File: src/rtl/paddle_input_ctrl.sv
// Frame-rate paddle motion scheduler: chooses between player buttons and a
// ball-tracking autopilot. Direction outputs only change on fsync.
module paddle_input_ctrl #(
    parameter int PADDLE_W    = 200,
    parameter int DEADBAND    = 8,
    parameter int IDLE_FRAMES = 600,
    localparam int CW         = $clog2(IDLE_FRAMES + 1)
) (
    input  logic                 pixel_clk,
    input  logic                 rst,
    input  logic                 fsync,
    input  logic                 pause,
    input  logic                 btn_right,
    input  logic                 btn_left,
    input  logic signed [11:0]   ball_hpos,
    input  logic signed [11:0]   paddle_lhpos,
    output logic                 right,
    output logic                 left,
    output logic                 auto_active,
    output logic [CW-1:0]        idle_cnt
);

    typedef enum logic {ATTRACT, PLAYER} state_t;

    localparam logic [CW-1:0]      IDLE_MAX = CW'(IDLE_FRAMES);
    localparam logic signed [13:0] HALF_W   = 14'(PADDLE_W / 2);
    localparam logic signed [13:0] DB       = 14'(DEADBAND);

    state_t        state_q, state_d;
    logic          right_q, right_d;
    logic          left_q, left_d;
    logic [CW-1:0] idle_q, idle_d;
    logic [1:0]    sync_r_q, sync_l_q;
    logic          act_r_q, act_r_d;
    logic          act_l_q, act_l_d;

    logic          act_r, act_l, any_act;
    logic          ap_right, ap_left;
    logic [CW-1:0] idle_inc;
    logic signed [13:0] ctr, ball_x;

    // Activity seen anywhere in the frame, including the fsync cycle itself
    assign act_r   = act_r_q | sync_r_q[1];
    assign act_l   = act_l_q | sync_l_q[1];
    assign any_act = act_r | act_l;

    // Extra headroom bit keeps centre +/- deadband from wrapping
    assign ctr      = {{2{paddle_lhpos[11]}}, paddle_lhpos} + HALF_W;
    assign ball_x   = {{2{ball_hpos[11]}}, ball_hpos};
    assign ap_right = ball_x > (ctr + DB);
    assign ap_left  = ball_x < (ctr - DB);

    assign idle_inc = (idle_q == IDLE_MAX) ? idle_q : idle_q + 1'b1;

    always_comb begin
        state_d = state_q;
        right_d = right_q;
        left_d  = left_q;
        idle_d  = idle_q;
        act_r_d = fsync ? 1'b0 : act_r;
        act_l_d = fsync ? 1'b0 : act_l;
        if (fsync) begin
            right_d = 1'b0;
            left_d  = 1'b0;
            if (!pause) begin
                case (state_q)
                    ATTRACT: begin
                        if (any_act) begin
                            state_d = PLAYER;
                            idle_d  = '0;
                            right_d = act_r & ~act_l;
                            left_d  = act_l & ~act_r;
                        end else begin
                            right_d = ap_right;
                            left_d  = ap_left;
                        end
                    end
                    PLAYER: begin
                        if (any_act) begin
                            idle_d  = '0;
                            right_d = act_r & ~act_l;
                            left_d  = act_l & ~act_r;
                        end else if (idle_inc == IDLE_MAX) begin
                            state_d = ATTRACT;
                            idle_d  = '0;
                        end else begin
                            idle_d  = idle_inc;
                        end
                    end
                    default: state_d = ATTRACT;
                endcase
            end
        end
    end

    always_ff @(posedge pixel_clk or posedge rst) begin
        if (rst) begin
            state_q  <= ATTRACT;
            right_q  <= 1'b0;
            left_q   <= 1'b0;
            idle_q   <= '0;
            sync_r_q <= '0;
            sync_l_q <= '0;
            act_r_q  <= 1'b0;
            act_l_q  <= 1'b0;
        end else begin
            state_q  <= state_d;
            right_q  <= right_d;
            left_q   <= left_d;
            idle_q   <= idle_d;
            sync_r_q <= {sync_r_q[0], btn_right};
            sync_l_q <= {sync_l_q[0], btn_left};
            act_r_q  <= act_r_d;
            act_l_q  <= act_l_d;
        end
    end

    assign right       = right_q;
    assign left        = left_q;
    assign auto_active = (state_q == ATTRACT);
    assign idle_cnt    = idle_q;

endmodule
File: config.mk
export PLATFORM = ihp-sg13g2
export DESIGN_NAME = paddle_input_ctrl
export DESIGN_NICKNAME = d
export VERILOG_FILES = /design/src/rtl/paddle_input_ctrl.sv
export SDC_FILE = /design/constraint.sdc
export NUM_CORES = 1
export LEC_CHECK = 0
export BUFFER_PORTS_ARGS = -buffer_cell sg13g2_buf_2
export CAP_MARGIN = 20
export CORE_AREA = 18 18 115 118
export CTS_CLUSTER_SIZE = 7
export DETAILED_ROUTE_END_ITERATION = 6
export DIE_AREA = 0 0 133 136
export SLEW_MARGIN = 10
export SYNTH_ARGS = -nofsm -noshare
export SYNTH_HDL_FRONTEND = slang
export SYNTH_SLANG_ARGS = --single-unit
File: constraint.sdc
create_clock -name pixel_clk -period 2.3 [get_ports pixel_clk]
set_clock_uncertainty 0.15 [all_clocks]
set_input_delay 0.115 -clock pixel_clk [delete_from_list [all_inputs] [get_ports pixel_clk]]
set_output_delay 0.115 -clock pixel_clk [all_outputs]
set_load 0.02 [all_outputs]
==> results of run 1 <==
final cells by class:
type | count | area (µm²) | share of cell area, %
Clock buffer | 5 | 72.6 | 1.79
Sequential cell | 19 | 931 | 22.9
Timing Repair Buffer | 62 | 562 | 13.8
Clock inverter | 1 | 5.44 | 0.134
Inverter | 21 | 114 | 2.81
Multi-Input combinational cell | 247 | 2380 | 58.5
registers in the layout, summed over array words and instances, names as in the netlist:
name	count
act_l_q	1
left	1
sync_r_q	2
state_q	1
sync_l_q	2
right	1
act_r_q	1
idle_cnt	10
per-stage QoR:
step | cell area [µm²] | worst slack, ns | utilization [%]
5_1_grt | 4060 | 0.290 | 42.9
2_1_floorplan | 3640 | 0.668 | -
3_5_place_dp | 3920 | 0.441 | 41.4
3_3_place_gp | 3920 | 0.444 | 41.4
6_report | 4060 | 0.497 | 42.9
4_1_cts | 4060 | 0.503 | 42.9
cell usage in the layout (no fill, tap or decap), drive strengths merged, types with 7 or more instances in the layout:
master  synthesis  routed
nand4          15      15
inv            21      22
nand3          14      14
nor3           14      14
a22oi           7       7
a221oi          8       8
nor2b          12      12
dfrbpq         19      19
nand2b         16      16
o21ai          40      40
nand2          27      27
buf            14      63
a21oi          26      26
nor2           28      28
worst max path at each step:
stage                             from                 endpoint  depth (start not counted)
3_3_place_gp           paddle_lhpos[2]         left$_DFFE_PP0P_                         12
2_1_floorplan  idle_cnt[0]$_DFFE_PP0P_  idle_cnt[4]$_DFFE_PP0P_                         10
4_1_cts        idle_cnt[0]$_DFFE_PP0P_  idle_cnt[4]$_DFFE_PP0P_                         10
3_5_place_dp           paddle_lhpos[2]         left$_DFFE_PP0P_                         12
6_report       idle_cnt[0]$_DFFE_PP0P_  idle_cnt[4]$_DFFE_PP0P_                         10
5_1_grt        idle_cnt[0]$_DFFE_PP0P_  idle_cnt[4]$_DFFE_PP0P_                         10
worst reg2reg max path, stage delays in order, from the launching register on:
cell,delay (ns)
dfrbpq_1,0.26
and4_1,0.23
nand4_1,0.22
nor2_1,0.20
nor3_1,0.07
a21oi_1,0.07
or2_1,0.11
and2_1,0.14
nor2b_1,0.12
o21ai_1,0.06
o21ai_1,0.04
routing by layer:
metal	share of wire [%]	global-route usage [%]	up-vias
Metal1	-	-	1192
Metal2	53	15.8	1000
Metal3	44	9.08	41
Metal4	3.0	0.0813	0
Metal5	0	0	-
power by group through the flow:
stage          Combinational (W)  Clock, W  Sequential, W
6_report                0.000174  0.000155       0.000455
5_1_grt                 0.000197  0.000175       0.000456
4_1_cts                 0.000174  0.000160       0.000455
3_5_place_dp            0.000169         0       0.000460
3_3_place_gp            0.000167         0       0.000460
2_1_floorplan           0.000125         0       0.000461
timing repair:
action | CTS | global route
hold endpoints to repair | 5 | 0
endpoints found under the setup margin | 0 | 0
hold buffers | 4 | 0
cell families (layout without fill, tap and decap cells):
logic type             count (synthesis)  count (layout)  share of synthesized area (%)
AND/OR/NAND/NOR                      154             154                           38.7
AO/OA/AOI/OAI                         85              85                           23.3
buffers and inverters                 35              89                           9.12
multiplexers                           2               2                          0.997
flip-flops                            19              19                           25.6
XOR/XNOR                               6               6                           2.39
==> flow_summary.toml, run 1 <==
[outcome]
status = "finished clean"

[floorplan]
io_pins = 43
core-area_mm2 = 0.00948
n_tap_cell = 0
start_util_pct = 38.4
num_rows = 26
die_x_um = 133
die_area_mm2 = 0.0181
die_y_um = 136

[global_routing]
grt_overflow = 0
grt_pass1_wl_um = 12800
grt_pass1_vias = 2234
grt_max_degree = 9
grt_antenna_before_repair = 0
grt_usage_pct = 6.01

[synth]
syn-cell-area_mm2 = 0.00364
synth_common_cells = "o21ai_1 (40), nand2_1 (27), nor2_1 (27), a21oi_1 (25), inv_1 (21)"
synth_area_leaders = "dfrbpq_1 (26%), o21ai_1 (10%), a21oi_1 (6.2%)"
synth.most_common_cell = "o21ai_1"
syn_nets = 331
syn-mean-instance-area_um2 = 12.1
ys_seq_elements = 19
yosysTopAreaCell = "dfrbpq_1"
dominantRegCellSynth = "dfrbpq_1"
synth_cells = 301
synth_top_area_share_pct = 25.6
ys_seq_area_share_pct = 25.6
ys_types = 36
yosysWarnings = 1

[sta]
slew_headroom_pct = 84.7
fin_crit_ns = 1.80
max_freq_mhz = 555
tightest_slew_ns = 0.383
fin_crit_sh_pct = 78.4
setup_viol = 0
drv_fanout = 0
maxSlewViolCount = 0
rsz0062_at_grt = "no"
whs_ns = 0.0102
timing.setup.tns_ns = 0
hold_viol_final = 0

[cts]
clk_pin_slew_ns = 0.04
cts.sinks = 19
cts_setup_buffers = 0
insertion_delay_ns = 0.19
clockBufferDepth = 2
cts-root-buf = "buf_4"
htree_levels = 2
cts_tree = "done"
cts-resized-gates = 0
cts_inserted_buffers = 5

[drt]
metal4WireLength_um = 225
dr.pass1.iters = 4
vias = 2233
totalWireLength_um = 7520
drtAntennaViolNets = 0
wl_per_cell_um = 21.2
metal3_wirelength_um = 3330
via_per_inst = 6.29
drt_iter0_drc = 138
drcViolationCount = 0
metal2_length_um = 3960

[placement]
hpwl_um = 6150
io_buffers = 42
gp_congestion = 0.520
dp_cells = 345

[hold_path]
hp-start = "paddle_lhpos[11]"
hold-path-cell-count = 3
hold_end = "left$_DFFE_PP0P_"
hold_class = "in -> reg"

[critical_path]
slowest_stage = "dfrbpq_1"
critPathBufInv = 0
start_kind = "flip-flop"
cp_slowest_stage_delay_ns = 0.26
reg2regPathDepth = 10
rr_endpoint = "idle_cnt[4]$_DFFE_PP0P_"
crit_type = "reg -> reg"
cp_top_family = "simple AND/OR/NAND/NOR gates"
crit_chain = "and4_1 > nand4_1 > nor2_1 > nor3_1 > a21oi_1 > or2_1 > and2_1 > nor2b_1 > o21ai_1 > o21ai_1"
cp-end-kind = "flip-flop"
r2r-start = "idle_cnt[0]$_DFFE_PP0P_"
crit_required_ns = 2.21
cp_max_fo = 8
rrSetupSlack_ns = 0.50
cp.arrival_ns = 1.72
crit_top_cell = "o21ai_1"

[cells_and_area]
num-fill-cells = 619
n_antenna_cell = 0
drive_above_1_share_pct = 15.2
instances_no_fill = 355
nets = 386
area_growth_pct = 11.6

[power_and_ir_drop]
internal-power_w = 0.000606
clockPowerShare_pct = 19.8
p_sw_w = 0.000178
p_leak_nw = 350
power_frac_seq_pct = 58.0
power.density_mw_per_mm2 = 193
finalPower_w = 0.000785
p_sw_share_pct = 22.7
p_comb_share_pct = 22.2
ir_worst_vdd_uv = 1020

[job]
maxCapViolCount = 0
No activity file was read; power rests on OpenSTA's default activity.
==> run 2, diff against run 1 <==
==> constraint.sdc (replaced) <==
create_clock -name pixel_clk -period 1.8 [get_ports pixel_clk]
set_clock_uncertainty 0.15 [all_clocks]
set_input_delay 0.09 -clock pixel_clk [delete_from_list [all_inputs] [get_ports pixel_clk]]
set_output_delay 0.09 -clock pixel_clk [all_outputs]
set_load 0.02 [all_outputs]
==> run 2 against run 1 <==
First-iteration DRC count is 23% higher. Via count is 0.94% higher. Sequential share of layout area is 0.51 points lower. Maximum frequency is 9.5% higher. Worst setup slack worse by 0.34 ns. Total power is 28% higher. Sequential cell count stayed put. Sequential power is 27% higher. Final area is 2.5% higher. Critical endpoint unchanged. Largest cell class unchanged. Largest power group unchanged.
==> flow_summary.toml, run 2 (same netlist as run 1, synthesis figures left out) <==
[critical_path]
critPathBufInv = 0
cp_max_fo = 6
cp_top_family = "simple AND/OR/NAND/NOR gates"
crit_type = "reg -> reg"
crit_top_cell = "o21ai_1"
start_kind = "flip-flop"
crit_chain = "and4_1 > nand4_1 > nor3_1 > a21oi_1 > or2_1 > and2_1 > nor2b_1 > o21ai_1 > o21ai_1"
slowest_stage = "dfrbpq_2"
cp_slowest_stage_delay_ns = 0.22
cp.arrival_ns = 1.56
cp-end-kind = "flip-flop"
crit_required_ns = 1.71

[cells_and_area]
largest_reg_flops = 10
nets = 398
final_common_cell = "buf_2"
num-fill-cells = 618
n_antenna_cell = 0
drive_above_1_share_pct = 15.3
instances_no_fill = 367
final_cell_mix = "buf_2 (43), o21ai_1 (40), nor2_1 (27), nand2_1 (27), buf_1 (26)"
area_growth_pct = 14.3
stdcell_area_mm2 = 0.00416

[sta]
max_freq_mhz = 608
setup_viol = 0
hold_viol_final = 0
tightest_slew_ns = 0.289
timing.setup.tns_ns = 0
whs_ns = 0.0258
maxSlewViolCount = 0
fin_crit_ns = 1.65
rsz0062_at_grt = "no"
fin_crit_sh_pct = 91.4
drv_fanout = 0
slew_headroom_pct = 88.5

[floorplan]
die_area_mm2 = 0.0181
num_rows = 26
die_y_um = 136
core-area_mm2 = 0.00948
die_x_um = 133
io_pins = 43
n_tap_cell = 0
start_util_pct = 38.4

[hold_path]
hold_class = "in -> async"

[power_and_ir_drop]
p_sw_w = 0.000226
ir_worst_vdd_uv = 1490
p_leak_nw = 348
internal-power_w = 0.000779
p_sw_share_pct = 22.5
clockPowerShare_pct = 19.6
power.density_mw_per_mm2 = 242
power_frac_seq_pct = 57.6
p_comb_share_pct = 22.8

[drt]
dr.pass1.iters = 4
drt_iter0_drc = 170
drtAntennaViolNets = 0
via_per_inst = 6.14
metal4WireLength_um = 164
metal2_length_um = 3920
drcViolationCount = 0
vias = 2254
metal3_wirelength_um = 3300
wl_per_cell_um = 20.1
totalWireLength_um = 7380

[cts]
cts-root-buf = "buf_4"
cts_tree = "done"
htree_levels = 2
cts_inserted_buffers = 5
cts.sinks = 19
insertion_delay_ns = 0.18
clk_pin_slew_ns = 0.04
clockBufferDepth = 2

[global_routing]
grt_max_degree = 9
grt_pass1_vias = 2253
grtUsagemetal2_pct = 14.5
grt_pass1_wl_um = 12100
grt_use_metal3_pct = 8.61
grt_usage_pct = 5.61
grt_overflow = 0
grt_antenna_before_repair = 0
use_metal4_pct = 0.135
grt-busiest-layer = "Metal2"

[outcome]
status = "finished clean"

[placement]
gp_congestion = 0.518
hpwl_um = 6090
io_buffers = 42
dp_cells = 355
dpl_cell_area_mm2 = 0.00400

[job]
maxCapViolCount = 0
run 2: per-stage QoR:
| stage | power [W] | setup slack, ns | utilization [%] |
|---|---|---|---|
| global route | 0.00106 | 0.0199 | 43.9 |
| floorplan | 0.000749 | 0.168 | - |
| global placement | 0.000806 | 0.0806 | 42.1 |
| CTS | 0.00101 | 0.0939 | 43.8 |
| detailed placement | 0.000808 | 0.0699 | 42.1 |
| finish | 0.00101 | 0.154 | 43.9 |
run 2: layout make-up:
cell class                      count  area [µm²]  area share (%)
Clock buffer                        5        72.6            1.74
Sequential cell                    19         933            22.4
Timing Repair Buffer               74         660            15.9
Multi-Input combinational cell    247        2380            57.1
Inverter                           21         114            2.75
Clock inverter                      1        5.44           0.131
run 2: worst paths after layout:
kind,cells past startpoint,from,end,slack (ns)
max,9,idle_cnt[2]$_DFFE_PP0P_,idle_cnt[4]$_DFFE_PP0P_,0.15
max in group asynchronous,3,rst,idle_cnt[6]$_DFFE_PP0P_,1.18
min reg2reg,0,sync_r_q[0]$_DFF_PP0_,sync_r_q[1]$_DFF_PP0_,0.04
max reg2reg,9,idle_cnt[2]$_DFFE_PP0P_,idle_cnt[4]$_DFFE_PP0P_,0.15
min in group pixel_clk,4,pause,left$_DFFE_PP0P_,0.04
min,2,rst,sync_r_q[0]$_DFF_PP0_,0.03
run 2: timing repair:
| action | CTS | global route |
|---|---|---|
| setup buffers | 0 | 1 |
| hold endpoints to repair | 5 | 0 |
| hold buffers | 5 | 0 |
| resized for setup | 0 | 1 |
| endpoints found under the setup margin | 0 | 1 |
run 2: layer usage:
metal	part of all wire, %	up-vias
Metal1	-	1214
Metal2	53	999
Metal3	45	41
Metal4	2.2	0
Metal5	0	-
run 2: power by group through the flow:
stage          logic (W)  clock network, W  registers [W]
4_1_cts         0.000229          0.000201       0.000580
3_5_place_dp    0.000222                 0       0.000586
2_1_floorplan   0.000160                 0       0.000590
3_3_place_gp    0.000220                 0       0.000586
6_report        0.000229          0.000197       0.000580
5_1_grt         0.000258          0.000220       0.000580
